`src/rtl/reg_bank_reader.sv`:
```
// Read-side sequencer for the operand/result register bank: sweeps an address
// range, issues one read per word and hands each word downstream over valid/ready.
module reg_bank_reader #(
  parameter int DATA_W = 4,
  parameter int ADDR_W = 2,
  parameter int RD_LAT = 1
) (
  input  logic              clk,
  input  logic              clr_n,
  input  logic              start,
  input  logic [ADDR_W-1:0] first_addr,
  input  logic [ADDR_W-1:0] last_addr,
  output logic              rd_en,
  output logic [ADDR_W-1:0] rd_addr,
  input  logic [DATA_W-1:0] rd_data,
  output logic [DATA_W-1:0] out_data,
  output logic [ADDR_W-1:0] out_addr,
  output logic              out_valid,
  input  logic              out_ready,
  output logic              out_last,
  output logic              busy,
  output logic              done
);

  typedef enum logic [2:0] {
    IDLE,
    READ,
    WAIT,
    PRESENT,
    FINISH
  } state_t;

  state_t              state_q;
  logic [ADDR_W-1:0]   cur_addr_q;
  logic [ADDR_W-1:0]   last_addr_q;
  logic [1:0]          wait_cnt_q;
  logic                rd_en_q;
  logic [DATA_W-1:0]   out_data_q;
  logic [ADDR_W-1:0]   out_addr_q;
  logic                out_valid_q;
  logic                out_last_q;
  logic                busy_q;
  logic                done_q;

  // NOTE: every register, datapath included, is cleared by the async reset so
  // an aborted sweep leaves no stale word visible downstream.
  always_ff @(posedge clk or negedge clr_n) begin
    if (!clr_n) begin
      state_q     <= IDLE;
      cur_addr_q  <= '0;
      last_addr_q <= '0;
      wait_cnt_q  <= '0;
      rd_en_q     <= 1'b0;
      out_data_q  <= '0;
      out_addr_q  <= '0;
      out_valid_q <= 1'b0;
      out_last_q  <= 1'b0;
      busy_q      <= 1'b0;
      done_q      <= 1'b0;
    end else begin
      // NOTE: non-blocking throughout; done is a pulse, so it defaults low
      // and only the PRESENT->FINISH transition raises it for one cycle.
      done_q <= 1'b0;
      case (state_q)
        IDLE: begin
          if (start) begin
            cur_addr_q  <= first_addr;
            last_addr_q <= last_addr;
            rd_en_q     <= 1'b1;
            busy_q      <= 1'b1;
            state_q     <= READ;
          end
        end

        READ: begin
          rd_en_q    <= 1'b0;
          wait_cnt_q <= 2'(RD_LAT);
          state_q    <= WAIT;
        end

        WAIT: begin
          // The bank's data is valid on the last count of the latency window.
          if (wait_cnt_q == 2'd1) begin
            out_data_q  <= rd_data;
            out_addr_q  <= cur_addr_q;
            out_valid_q <= 1'b1;
            out_last_q  <= (cur_addr_q == last_addr_q);
            state_q     <= PRESENT;
          end else begin
            wait_cnt_q <= wait_cnt_q - 2'd1;
          end
        end

        PRESENT: begin
          if (out_ready) begin
            out_valid_q <= 1'b0;
            out_last_q  <= 1'b0;
            if (out_last_q) begin
              done_q  <= 1'b1;
              state_q <= FINISH;
            end else begin
              // Address wraps naturally through the top of the bank.
              cur_addr_q <= cur_addr_q + 1'b1;
              rd_en_q    <= 1'b1;
              state_q    <= READ;
            end
          end
        end

        FINISH: begin
          busy_q  <= 1'b0;
          state_q <= IDLE;
        end

        default: begin
          busy_q  <= 1'b0;
          rd_en_q <= 1'b0;
          state_q <= IDLE;
        end
      endcase
    end
  end

  assign rd_en     = rd_en_q;
  assign rd_addr   = cur_addr_q;
  assign out_data  = out_data_q;
  assign out_addr  = out_addr_q;
  assign out_valid = out_valid_q;
  assign out_last  = out_last_q;
  assign busy      = busy_q;
  assign done      = done_q;

endmodule
```
`config.mk`:
```
export PLATFORM = asap7
export DESIGN_NAME = reg_bank_reader
export DESIGN_NICKNAME = d
export VERILOG_FILES = /design/src/rtl/reg_bank_reader.sv
export SDC_FILE = /design/constraint.sdc
export NUM_CORES = 1
export LEC_CHECK = 0
export BUFFER_PORTS_ARGS = -buffer_cell BUFx2_ASAP7_75t_R
export CAP_MARGIN = 20
export CELL_PAD_IN_SITES_DETAIL_PLACEMENT = 1
export CELL_PAD_IN_SITES_GLOBAL_PLACEMENT = 1
export CORE_ASPECT_RATIO = 1.2
export CORE_MARGIN = 3
export CORE_UTILIZATION = 38
export CORNER = BC
export CTS_CLUSTER_SIZE = 12
export DETAILED_ROUTE_END_ITERATION = 16
export PLACE_DENSITY_LB_ADDON = 0.1
export SYNTH_ARGS = -nofsm -noshare
export SYNTH_HDL_FRONTEND = slang
export SYNTH_SLANG_ARGS = --single-unit
export TNS_END_PERCENT = 20
```
`constraint.sdc`:
```
# times in ps, capacitances in fF
create_clock -name clk -period 190 [get_ports clk]
set_clock_uncertainty 20 [all_clocks]
set_input_delay 28.5 -clock clk [delete_from_list [all_inputs] [get_ports clk]]
set_output_delay 28.5 -clock clk [all_outputs]
set_load 1 [all_outputs]
```
## Word level (Yosys, flattened, before mapping)

Index checks and enable logic that the tools add are counted.

| word-level totals | value |
|---|---|
| register bits after elaboration | 20 |
| input bits | 12 |
| output and inout port bits | 13 |
| logic and storage cells | 64 |

| operators by class | value |
|---|---|
| add/subtract/negate cells | 2 |
| equality and inequality tests | 11 |
| multiplexer cells | 24 |
| bitwise logic cells | 2 |
| reductions and logical operators | 14 |

Operators with widths:

| kind | count |
|---|---|
| two-way mux 3 bit | 4 |
| case mux 3 bit (4 select lines) | 1 |
| inequality test 2 bit, second input constant | 5 |
| two-way mux 1 bit | 9 |
| two-way mux 2 bit | 4 |
| case mux 2 bit (2 select lines) | 2 |
| AND reduction 2 bit | 4 |
| AND reduction 4 bit | 2 |
| == test 3 x 2 -> 1 bit, second input constant | 2 |
| case mux 1 bit (2 select lines) | 3 |
| AND reduction 3 bit | 2 |
| nonzero test 2 bit | 3 |
| == test 3 x 1 -> 1 bit, second input constant | 1 |
| == test 3 bit, second input constant | 1 |
| logical NOT 3 bit | 1 |
| case mux 1 bit (3 select lines) | 1 |
| OR reduction 3 bit | 1 |
| adder 2 x 1 -> 2 bit, second input constant | 1 |
| == test 2 x 1 -> 1 bit, second input constant | 1 |
| == test 2 bit | 1 |
| inverter 1 bit | 2 |
| OR reduction 2 bit | 1 |
| subtractor 2 x 1 -> 2 bit, second input constant | 1 |

## Logic depth before layout (Yosys ltp)

Gate-level depths: netlist of the first run.

| depth | value |
|---|---|
| depth in word-level cells | 4 |
| depth in mapped cells | 5 |
| depth with buffers taken out | 4 |

## Worst setup path before layout of the first run

No wires, ideal clock.

| timing path | value |
|---|---|
| kind | register to register |
| start point | register state_q[0] |
| end point | register out_addr_q[1] (netlist: out_addr[1]) |
| setup time | 14.7 ps |
| arrival | 149.9 ps |
| required time | 155.3 ps |
| path slack | 5.4 ps |
| stages on the path, launching flop included | 6 |
| path buffers | 1 |
| period minus slack after synthesis | 184.6 ps |
| path through | DFFASRHQNx1 -> INVx2 -> OR5x2 -> BUFx6f -> NAND2x1 -> OA21x2 |

| on the way | value |
|---|---|
| longest elaborated chain between the ends | 2 |

RTL lines:

| element | line | RTL |
|---|---|---|
| start: declaration | 33 | `state_t state_q;` |
| start signal: assignment | 49 | `state_q <= IDLE;` |
| start signal: assignment | 71 | `state_q <= READ;` |
| start signal: assignment | 78 | `state_q <= WAIT;` |
| == test 3 x 2 -> 1 bit | 64 | `case (state_q)` |
| AND reduction 2 bit (no line) | n/a |  |
| end signal: assignment | 85 | `out_addr_q <= cur_addr_q;` |
| end: declaration | 39 | `logic [ADDR_W-1:0] out_addr_q;` |

No other way between the ends.
A chain may end at the register's enable or synchronous reset.

## Worst setup path after layout of the first run

| timing path | value |
|---|---|
| start point | register state_q[0] |
| end point | register cur_addr_q[1] (netlist: rd_addr[1]) |

| on the way | value |
|---|---|
| longest elaborated chain between the ends | 3 |
| elaborated cells on any way between the ends | 8 |
| those cells by class | eq/ne: 4; mux: 1; reduce/logical: 3 |

RTL lines:

| element | line | RTL |
|---|---|---|
| == test 3 x 2 -> 1 bit / logical NOT 3 bit (equally long branches) | 64 |  |
| inequality test 2 bit (no line) / nonzero test 2 bit (equally long branches) | n/a |  |
| AND reduction 4 bit (no line) | n/a |  |
| end signal: assignment | 67 | `cur_addr_q <= first_addr;` |
| end signal: assignment | 103 | `cur_addr_q <= cur_addr_q + 1'b1;` |
| end: declaration | 34 | `logic [ADDR_W-1:0] cur_addr_q;` |

Parallel ways exist; a longest one is shown, timed or not.

==> results of run 1 <==
-- final timing paths --
| kind | endpoint | slack (ps) | depth (start not counted) |
|---|---|---|---|
| worst max register to register | rd_addr[1]$_DFFE_PN0P_ | -3 | 6 |
| worst min-delay path | out_data[0]$_DFFE_PN0P_ | 2 | 3 |
| min in group clk | rd_addr[1]$_DFFE_PN0P_ | 3 | 3 |
| worst min register to register | out_valid$_DFFE_PN0P_ | 27 | 2 |
| max in group asynchronous | rd_addr[1]$_DFFE_PN0P_ | 132 | 3 |
| worst max-delay path | rd_addr[1]$_DFFE_PN0P_ | -3 | 6 |
-- what timing repair did --
item	CTS	global route
gates resized for setup	0	3
hold buffers	17	0
setup buffers	0	6
hold endpoints to repair	30	0
pin swaps	1	1
endpoints found under the setup margin	1	9
-- report_power, final --
part           leakage, nW  internal (mW)  switching, mW
clock network        0.130         0.0217         0.0465
registers             2.37          0.249         0.0528
logic                 8.65          0.311          0.242
-- per-layer routing --
| metal | global-route usage | vias up | share of wire |
|---|---|---|---|
| M7 | 0 | - | 0 |
| M6 | 0 | 0 | 0 |
| M5 | 0.0114 | 0 | 0.045 |
| M2 | 0.0603 | 674 | 0.37 |
| M3 | 0.0594 | 55 | 0.47 |
| M1 | - | 488 | - |
| M4 | 0.0179 | 16 | 0.11 |
-- cell type report --
type                       instances  area [sq um]
inverter                          20         0.904
timing repair buffer              53          4.21
fill                             299          15.8
multi-input combinational         66          6.47
clock buffer                       3         0.219
tap                               48          1.40
sequential                        20          7.58
tie                               20         0.875
-- cells by family (layout without fill, tap and decap cells) --
group | after synthesis | count (layout) | share of synthesized area
xor gates and xnor gates | 2 | 2 | 0.0209
AOI/OAI and AO/OA | 30 | 30 | 0.197
other | 1 | 20 | 0.00285
and+or+nand+nor | 34 | 34 | 0.202
buffers and inverters | 24 | 76 | 0.0836
DFF | 20 | 20 | 0.494
-- layout by cell type, fill, tap and decap left out, types with 5 or more instances in the layout --
cell type / Yosys / layout
AND3x1: 6 / 5
TIEHIx1: 1 / 20
INVx1: 18 / 18
OA21x2: 10 / 10
AND2x2: 5 / 5
NAND2x1: 12 / 12
BUFx2: 2 / 44
DFFASRHQNx1: 20 / 20
BUFx3: 1 / 9
AO21x1: 14 / 13
-- worst max-delay path, cell delays in order, from the launching register on --
cell and delay [ps]:
DFFASRHQNx1 50, BUFx3 18, BUFx6f 15, AND3x2 24, AO21x2 16, AND3x1 18
OA22x2 16
-- flip-flops by register name, summed over array words and instances (netlist names) --
name         count
out_data         4
state_q          3
last_addr_q      2
out_addr         2
rd_addr          2
wait_cnt_q       2
busy             1
done             1
out_last         1
out_valid        1
rd_en            1
==> out/metrics.yaml, run 1 <==
route:
  ant_nets: 0
  routed_wl_microns: 396
  viasPerCell: 5.36
  drc: 0
  dr_wl_m4_microns: 42
  wl_m2_microns: 147
  drt_first_pass_iters: 2
  wl_per_cell_microns: 1.72
  vias: 1233
  drtIter0Drc: 13
  wl_m3_microns: 188
synth:
  synth_async_sr_flop_share: 1.00
  synth_commonest_cells: "20 x DFFASRHQNx1, 18 x INVx1, 14 x AO21x1"
  ys_warn_count: 1
  synth.top_cells.by_area: "DFFASRHQNx1 49%, AO21x1 8.0%, NAND2x1 6.8%"
  synth_top_area_frac: 0.494
  syn_area_sq_um: 15.4
  synth_seq_cells: 20
  syn-instance-count: 111
  synth-main-ff-cell: "DFFASRHQNx1"
  synth.most_common_cell: "DFFASRHQNx1"
  avgSynthCellArea_sq_um: 0.138
  ys_seq_area_frac: 0.494
  synth.distinct_cells: 26
  synth_top_area_cell: "DFFASRHQNx1"
global_route:
  track_usage: 0.0305
  grt_pass1_vias: 1208
  grt_max_degree: 21
  grt_pass1_wl_microns: 598
  grt_remaining_overflow: 0
timing:
  rsz0062_at_grt: "yes"
  tightest_slew_ps: 66.3
  fmax_mhz: 5190
  slew_violations: 0
  whs_ps: 1.99
  period_minus_slack_ps: 193
  min_period_over_period: 1.01
  tns_ps: -2.60
  fin_ws_ps: -2.60
  setup_violations: 1
  hold_violations: 0
  slew_headroom: 0.793
floorplanning:
  io_pins: 25
  die_w_microns: 11.8
  die_height_microns: 13.0
  core_sq_um: 37.4
  initial_core_util: 0.410
  die_area_sq_um: 153
  row_count: 24
finish:
  postLayoutCoreUtil: 0.579
  final_cells: 230
  diodes: 0
  finalNetCount: 196
  final_area_sq_um: 21.7
  area_growth_pct: 41.1
  drive_above_1_share: 0.440
setup_path:
  cp.arrival_ps: 195
  critPathKind: "reg2reg"
  cp_max_fo: 9
  crit_path_start: "state_q[0]$_DFFE_PN0P_"
  endpoint_kind: "flop"
  startpoint_type: "flop"
  r2r-start: "state_q[0]$_DFFE_PN0P_"
  worstPathRequired_ps: 192
power:
  pwr_density_cell_nw_per_um2: 42600
  total_leakage_power_nw: 11.1
  power.total_uw: 922
  ir_worst_vdd_uv: 17300
cts:
  clk_latency_ps: 35
  cts_tree: "built"
  htreeDepth: 1
  cts_made_buffers: 3
  clockBufferDepth: 2
  cts.clk_slew.worst_paths_ps: 25
  root_buffer: "BUFx2"
  cts.sinks: 20
status:
  violations: "setup timing"
  status: "finished, violations left"
run:
  drv_cap: 0
placed_design:
  dp_cells: 204
  port_buffers: 24
  place_ws_ps: 3.62
  gp_congestion: 0.469
  hpwl_microns: 297
  postPlaceCellArea_sq_um: 19.5
hold_path:
  hold_path.class: "in2async"
Power figures use the tool's default switching activity.
==> inputs of run 2 (changes only) <==
- BUFFER_PORTS_ARGS: -buffer_cell BUFx2_ASAP7_75t_R -> -buffer_cell BUFx4_ASAP7_75t_R
==> run 2 against run 1 <==
- the run now ends clean
- critical endpoint is now rd_addr[0]$_DFFE_PN0P_
- global-route usage is 0.082 points higher
- combinational power is 6.5% higher
- critical path depth is 1 lower
- utilization is 1.9 points higher
==> out/metrics.yaml, run 2 (synthesized netlist as in run 1, its figures left out) <==
finish:
  ff_latch_area_sq_um: 7.58
  final_cells: 229
  fill_cells: 307
  multi_input_area_sq_um: 6.58
  final_common_cell: "BUFx4"
  drive_above_1_share: 0.442
  largest_reg_flops: 4
  diodes: 0
  finalNetCount: 194
  area_growth_pct: 45.8
  layout_common_cells: "24 x BUFx4, 20 x DFFASRHQNx1, 20 x TIEHIx1, 17 x INVx1, 16 x BUFx2"
setup_path:
  reg2regPathDepth: 5
  timing.rr.end: "rd_addr[0]$_DFFE_PN0P_"
  cpPeakStageDelay_ps: 61
  slowest_stage: "DFFASRHQNx1"
  critPathKind: "reg2reg"
  endpoint_kind: "flop"
  startpoint_type: "flop"
  r2r_slack_ps: 5
  cp.arrival_ps: 187
  path_cells: "BUFx6f -> AND3x4 -> AO21x2 -> AND2x2 -> AOI22x1"
  worstPathRequired_ps: 192
  cp_max_fo: 5
  r2r-start: "state_q[0]$_DFFE_PN0P_"
global_route:
  grt_remaining_overflow: 0
  grt_pass1_wl_microns: 614
  grt_pass1_vias: 1235
  track_usage: 0.0313
  grt_max_degree: 21
timing:
  tightest_slew_ps: 64.9
  fin_ws_ps: 5.25
  setup_violations: 0
  rsz0062_at_grt: "no"
  hold_violations: 0
  min_period_over_period: 0.972
  fmax_mhz: 5410
  slew_violations: 0
  slew_headroom: 0.797
  period_minus_slack_ps: 185
cts:
  cts_tree: "built"
  htreeDepth: 1
  clk_latency_ps: 35
  cts_made_buffers: 3
  cts.clk_slew.worst_paths_ps: 27
  cts.sinks: 20
  clockBufferDepth: 2
  root_buffer: "BUFx2"
placed_design:
  place_ws_ps: -0.236
  hpwl_microns: 301
  dp_cells: 207
  gp_congestion: 0.460
  port_buffers: 24
route:
  vias: 1188
  routed_wl_microns: 396
  wl_per_cell_microns: 1.73
  viasPerCell: 5.19
  drc: 0
  ant_nets: 0
  drt_first_pass_iters: 2
  drtIter0Drc: 28
power:
  power_frac_comb: 0.602
  pwr_density_cell_nw_per_um2: 43600
  total_leakage_power_nw: 12.0
  power_switching_uw: 351
  p_int_uw: 625
  sequentialPowerShare: 0.318
  p_clk_frac: 0.080
  swShare: 0.360
  ir_worst_vdd_uv: 16900
floorplanning:
  initial_core_util: 0.410
  row_count: 24
  core_sq_um: 37.4
  io_pins: 25
  die_w_microns: 11.8
  die_height_microns: 13.0
  die_area_sq_um: 153
hold_path:
  worstHoldStart: "out_ready"
  hold_path.class: "in2reg"
  holdPathEnd: "done$_DFF_PN0_"
  hold_depth: 3
status:
  status: "complete, no violations"
run:
  drv_cap: 0
[run 2: worst max-delay path by stage]
stage	from	endpoint	slack (ps)	cells after the start
floorplan	state_q[0]$_DFFE_PN0P_	out_addr[1]$_DFFE_PN0P_	5	5
global placement	state_q[0]$_DFFE_PN0P_	rd_addr[1]$_DFFE_PN0P_	2	5
detailed placement	state_q[0]$_DFFE_PN0P_	rd_addr[1]$_DFFE_PN0P_	-0.2	5
CTS	state_q[0]$_DFFE_PN0P_	out_data[3]$_DFFE_PN0P_	-0.5	4
global route	state_q[0]$_DFFE_PN0P_	rd_addr[0]$_DFFE_PN0P_	1	5
finish	state_q[0]$_DFFE_PN0P_	rd_addr[0]$_DFFE_PN0P_	5	5
[run 2: through the flow]
stage | cell area [sq um] | utilization | TNS [ps] | hold WS (ps) | power, mW
final | 22.4 | 0.598 | 0 | 1.27 | 0.976
after detailed placement | 20.5 | 0.548 | -0.236 | 17.7 | 0.853
after global placement | 20.5 | 0.548 | 0 | 17.9 | 0.844
after floorplan | 16.2 | - | 0 | -8.40 | 0.689
after CTS | 21.8 | 0.582 | -1.41 | 0.172 | 0.943
after global routing | 22.4 | 0.598 | 0 | 0.242 | 1.02
[run 2: area by class of cell]
type | count | share of cell area
flip-flops and latches | 20 | 0.339
well taps | 48 | 0.0625
clock inverters | 1 | 0.00326
multi-input cells | 66 | 0.294
repair buffers | 51 | 0.212
tie cells | 20 | 0.0391
inverters | 20 | 0.0410
clock buffers | 3 | 0.00977
[run 2: power groups by stage]
stage               combinational, mW  clock [mW]  sequential [mW]
detailed placement              0.538           0            0.315
global route                    0.618      0.0846            0.315
CTS                             0.553      0.0795            0.310
floorplan                       0.385           0            0.304
global placement                0.531           0            0.313
finish                          0.588      0.0778            0.310
[run 2: layer usage]
| layer | wire length [microns] | track usage |
|---|---|---|
| M2 | 156 | 0.0642 |
| M3 | 186 | 0.0618 |
| M4 | 38 | 0.0182 |
| M5 | 14 | 0.00823 |
| M6 | 0 | 0 |
| M7 | 0 | 0 |
[run 2: repair_timing]
action,CTS,global route
resized for setup,2,2
setup endpoints to repair,8,8
pin swaps,1,1
hold buffers,12,1
hold endpoints to repair,29,1
setup buffers,1,4
[run 2: critical path: cells and delay by family, from the launching register on]
family	cells	cell delay [ps]
compound gates	2	32
simple gates	2	37
buf+inv	1	22
flops	1	61
==> inputs of run 3 (changes only) <==
- CORE_UTILIZATION: 38 -> 43
- RECOVER_POWER: not set -> 25
- clock period: 190 -> 210 ps (I/O delays scaled with it)
==> run 3 against run 2 <==
- sequential cell count is the same
- setup slack gained 2.4 ps
- utilization grew 2.6 points
- final area shrank 6.6%
- hold slack gained 2.7 ps
- power shrank 16%
- sequential power shrank 8.1%
- non-clock buffer count shrank 15
==> out/metrics.yaml, run 3 (synthesized netlist as in run 1, its figures left out) <==
route:
  wl_per_cell_microns: 1.76
  dr_wl_m4_microns: 38
  wl_m3_microns: 180
  drc: 0
  routed_wl_microns: 373
  wl_m2_microns: 135
  drtIter0Drc: 21
  viasPerCell: 5.55
  highest_layer: "M5"
  ant_nets: 0
  vias: 1177
  drt_first_pass_iters: 2
hold_path:
  worstHoldStart: "last_addr[0]"
  hold_depth: 3
  holdPathEnd: "last_addr_q[0]$_DFFE_PN0P_"
  hold_path.class: "in2reg"
status:
  status: "complete, no violations"
power:
  p_clk_frac: 0.104
  ir_worst_vdd_uv: 18500
  swShare: 0.363
  power_frac_comb: 0.549
  power.total_uw: 819
  sequentialPowerShare: 0.348
  total_leakage_power_nw: 10.8
  pwr_density_cell_nw_per_um2: 39200
  power_switching_uw: 297
  p_int_uw: 521
floorplanning:
  die_height_microns: 12.5
  die_w_microns: 11.5
  io_pins: 25
  core_sq_um: 33.5
  row_count: 23
  die_area_sq_um: 144
  initial_core_util: 0.458
placed_design:
  dp_cells: 199
  hpwl_microns: 299
  gp_congestion: 0.468
  port_buffers: 24
  postPlaceCellArea_sq_um: 19.9
global_route:
  grt_pass1_vias: 1190
  grt_remaining_overflow: 0
  grt_max_degree: 21
  grt_pass1_wl_microns: 602
  track_usage: 0.0318
timing:
  setup_violations: 0
  period_minus_slack_ps: 202
  slew_violations: 0
  fmax_mhz: 4940
  tns_ps: 0
  min_period_over_period: 0.964
  tightest_slew_ps: 66.7
  rsz0062_at_grt: "no"
  hold_violations: 0
  slew_headroom: 0.792
setup_path:
  cpPeakStageDelay_ps: 71
  timing.rr.end: "out_data[2]$_DFFE_PN0P_"
  path_cells: "OR5x2 -> NAND2x1 -> OA21x2"
  endpoint_kind: "flop"
  critPathKind: "reg2reg"
  startpoint_type: "flop"
  cp_max_fo: 13
  worstPathRequired_ps: 212
  r2r-start: "state_q[1]$_DFFE_PN0P_"
  slowest_stage: "DFFASRHQNx1"
  reg2regPathDepth: 3
  r2r_slack_ps: 8
  cp.arrival_ps: 204
cts:
  htreeDepth: 1
  root_buffer: "BUFx2"
  cts.clk_slew.worst_paths_ps: 25
  clockBufferDepth: 2
  cts.sinks: 20
  cts_setup_buffers: 0
  clk_latency_ps: 34
  cts_tree: "built"
  cts_made_buffers: 3
finish:
  final_area_sq_um: 20.9
  largest_reg_flops: 4
  finalNetCount: 179
  drive_above_1_share: 0.373
  area_growth_pct: 36.2
  final_common_cell: "BUFx4"
  final_cells: 212
  layout_common_cells: "24 x BUFx4, 20 x DFFASRHQNx1, 20 x TIEHIx1, 18 x INVx1, 14 x AO21x1"
  postLayoutCoreUtil: 0.623
  diodes: 0
  fill_cells: 282
run:
  drv_cap: 0
==> run 3: timing repair <==
item	CTS	global route
endpoints found under the hold margin	28	0
resized for setup	0	0
setup endpoints to repair	0	0
hold buffers	9	0
==> run 3: final cells by class <==
class | count | area, sq um | share of cell area
Tie cell | 20 | 0.875 | 0.0418
Multi-Input combinational cell | 66 | 6.44 | 0.308
Clock buffer | 4 | 0.394 | 0.0188
Inverter | 20 | 0.904 | 0.0432
Tap cell | 46 | 1.34 | 0.0642
Sequential cell | 20 | 7.58 | 0.363
Timing Repair Buffer | 36 | 3.37 | 0.161
==> run 3: through the flow <==
step,worst slack (ps),hold WS [ps]
3_3_place_gp,17.7,20.9
5_1_grt,2.93,1.73
4_1_cts,9.77,3.05
6_report,7.66,4.01
3_5_place_dp,13.9,21.0
2_1_floorplan,25.4,-5.40
==> run 3: worst max-delay path by stage <==
stage / depth (start not counted) / endpoint / start / slack (ps)
final: 3 / out_data[2]$_DFFE_PN0P_ / state_q[1]$_DFFE_PN0P_ / 8
after global routing: 3 / out_data[3]$_DFFE_PN0P_ / state_q[1]$_DFFE_PN0P_ / 3
after CTS: 3 / out_data[0]$_DFFE_PN0P_ / state_q[1]$_DFFE_PN0P_ / 10
after detailed placement: 3 / out_data[1]$_DFFE_PN0P_ / state_q[1]$_DFFE_PN0P_ / 14
after global placement: 3 / out_addr[1]$_DFFE_PN0P_ / state_q[1]$_DFFE_PN0P_ / 18
after floorplan: 5 / out_addr[1]$_DFFE_PN0P_ / state_q[0]$_DFFE_PN0P_ / 25
==> run 3: worst max-delay path: cells and delay by family, from the launching register on <==
kind               cells  cell delay [ps]
DFF                    1               71
and+or+nand+nor        2               80
AOI/OAI and AO/OA      1               17
==> run 3: metal layers <==
metal,track usage,up-vias
M7,0,-
M6,0,0
M5,0.0130,0
M4,0.0174,16
M3,0.0638,52
M2,0.0607,654
M1,-,455
==> run 3: power by group through the flow <==
stage / Clock (mW) / Sequential [mW] / Combinational [mW]
floorplan: 0 / 0.275 / 0.349
global placement: 0 / 0.287 / 0.441
detailed placement: 0 / 0.289 / 0.449
CTS: 0.0868 / 0.285 / 0.454
global route: 0.0915 / 0.289 / 0.472
finish: 0.0849 / 0.285 / 0.449
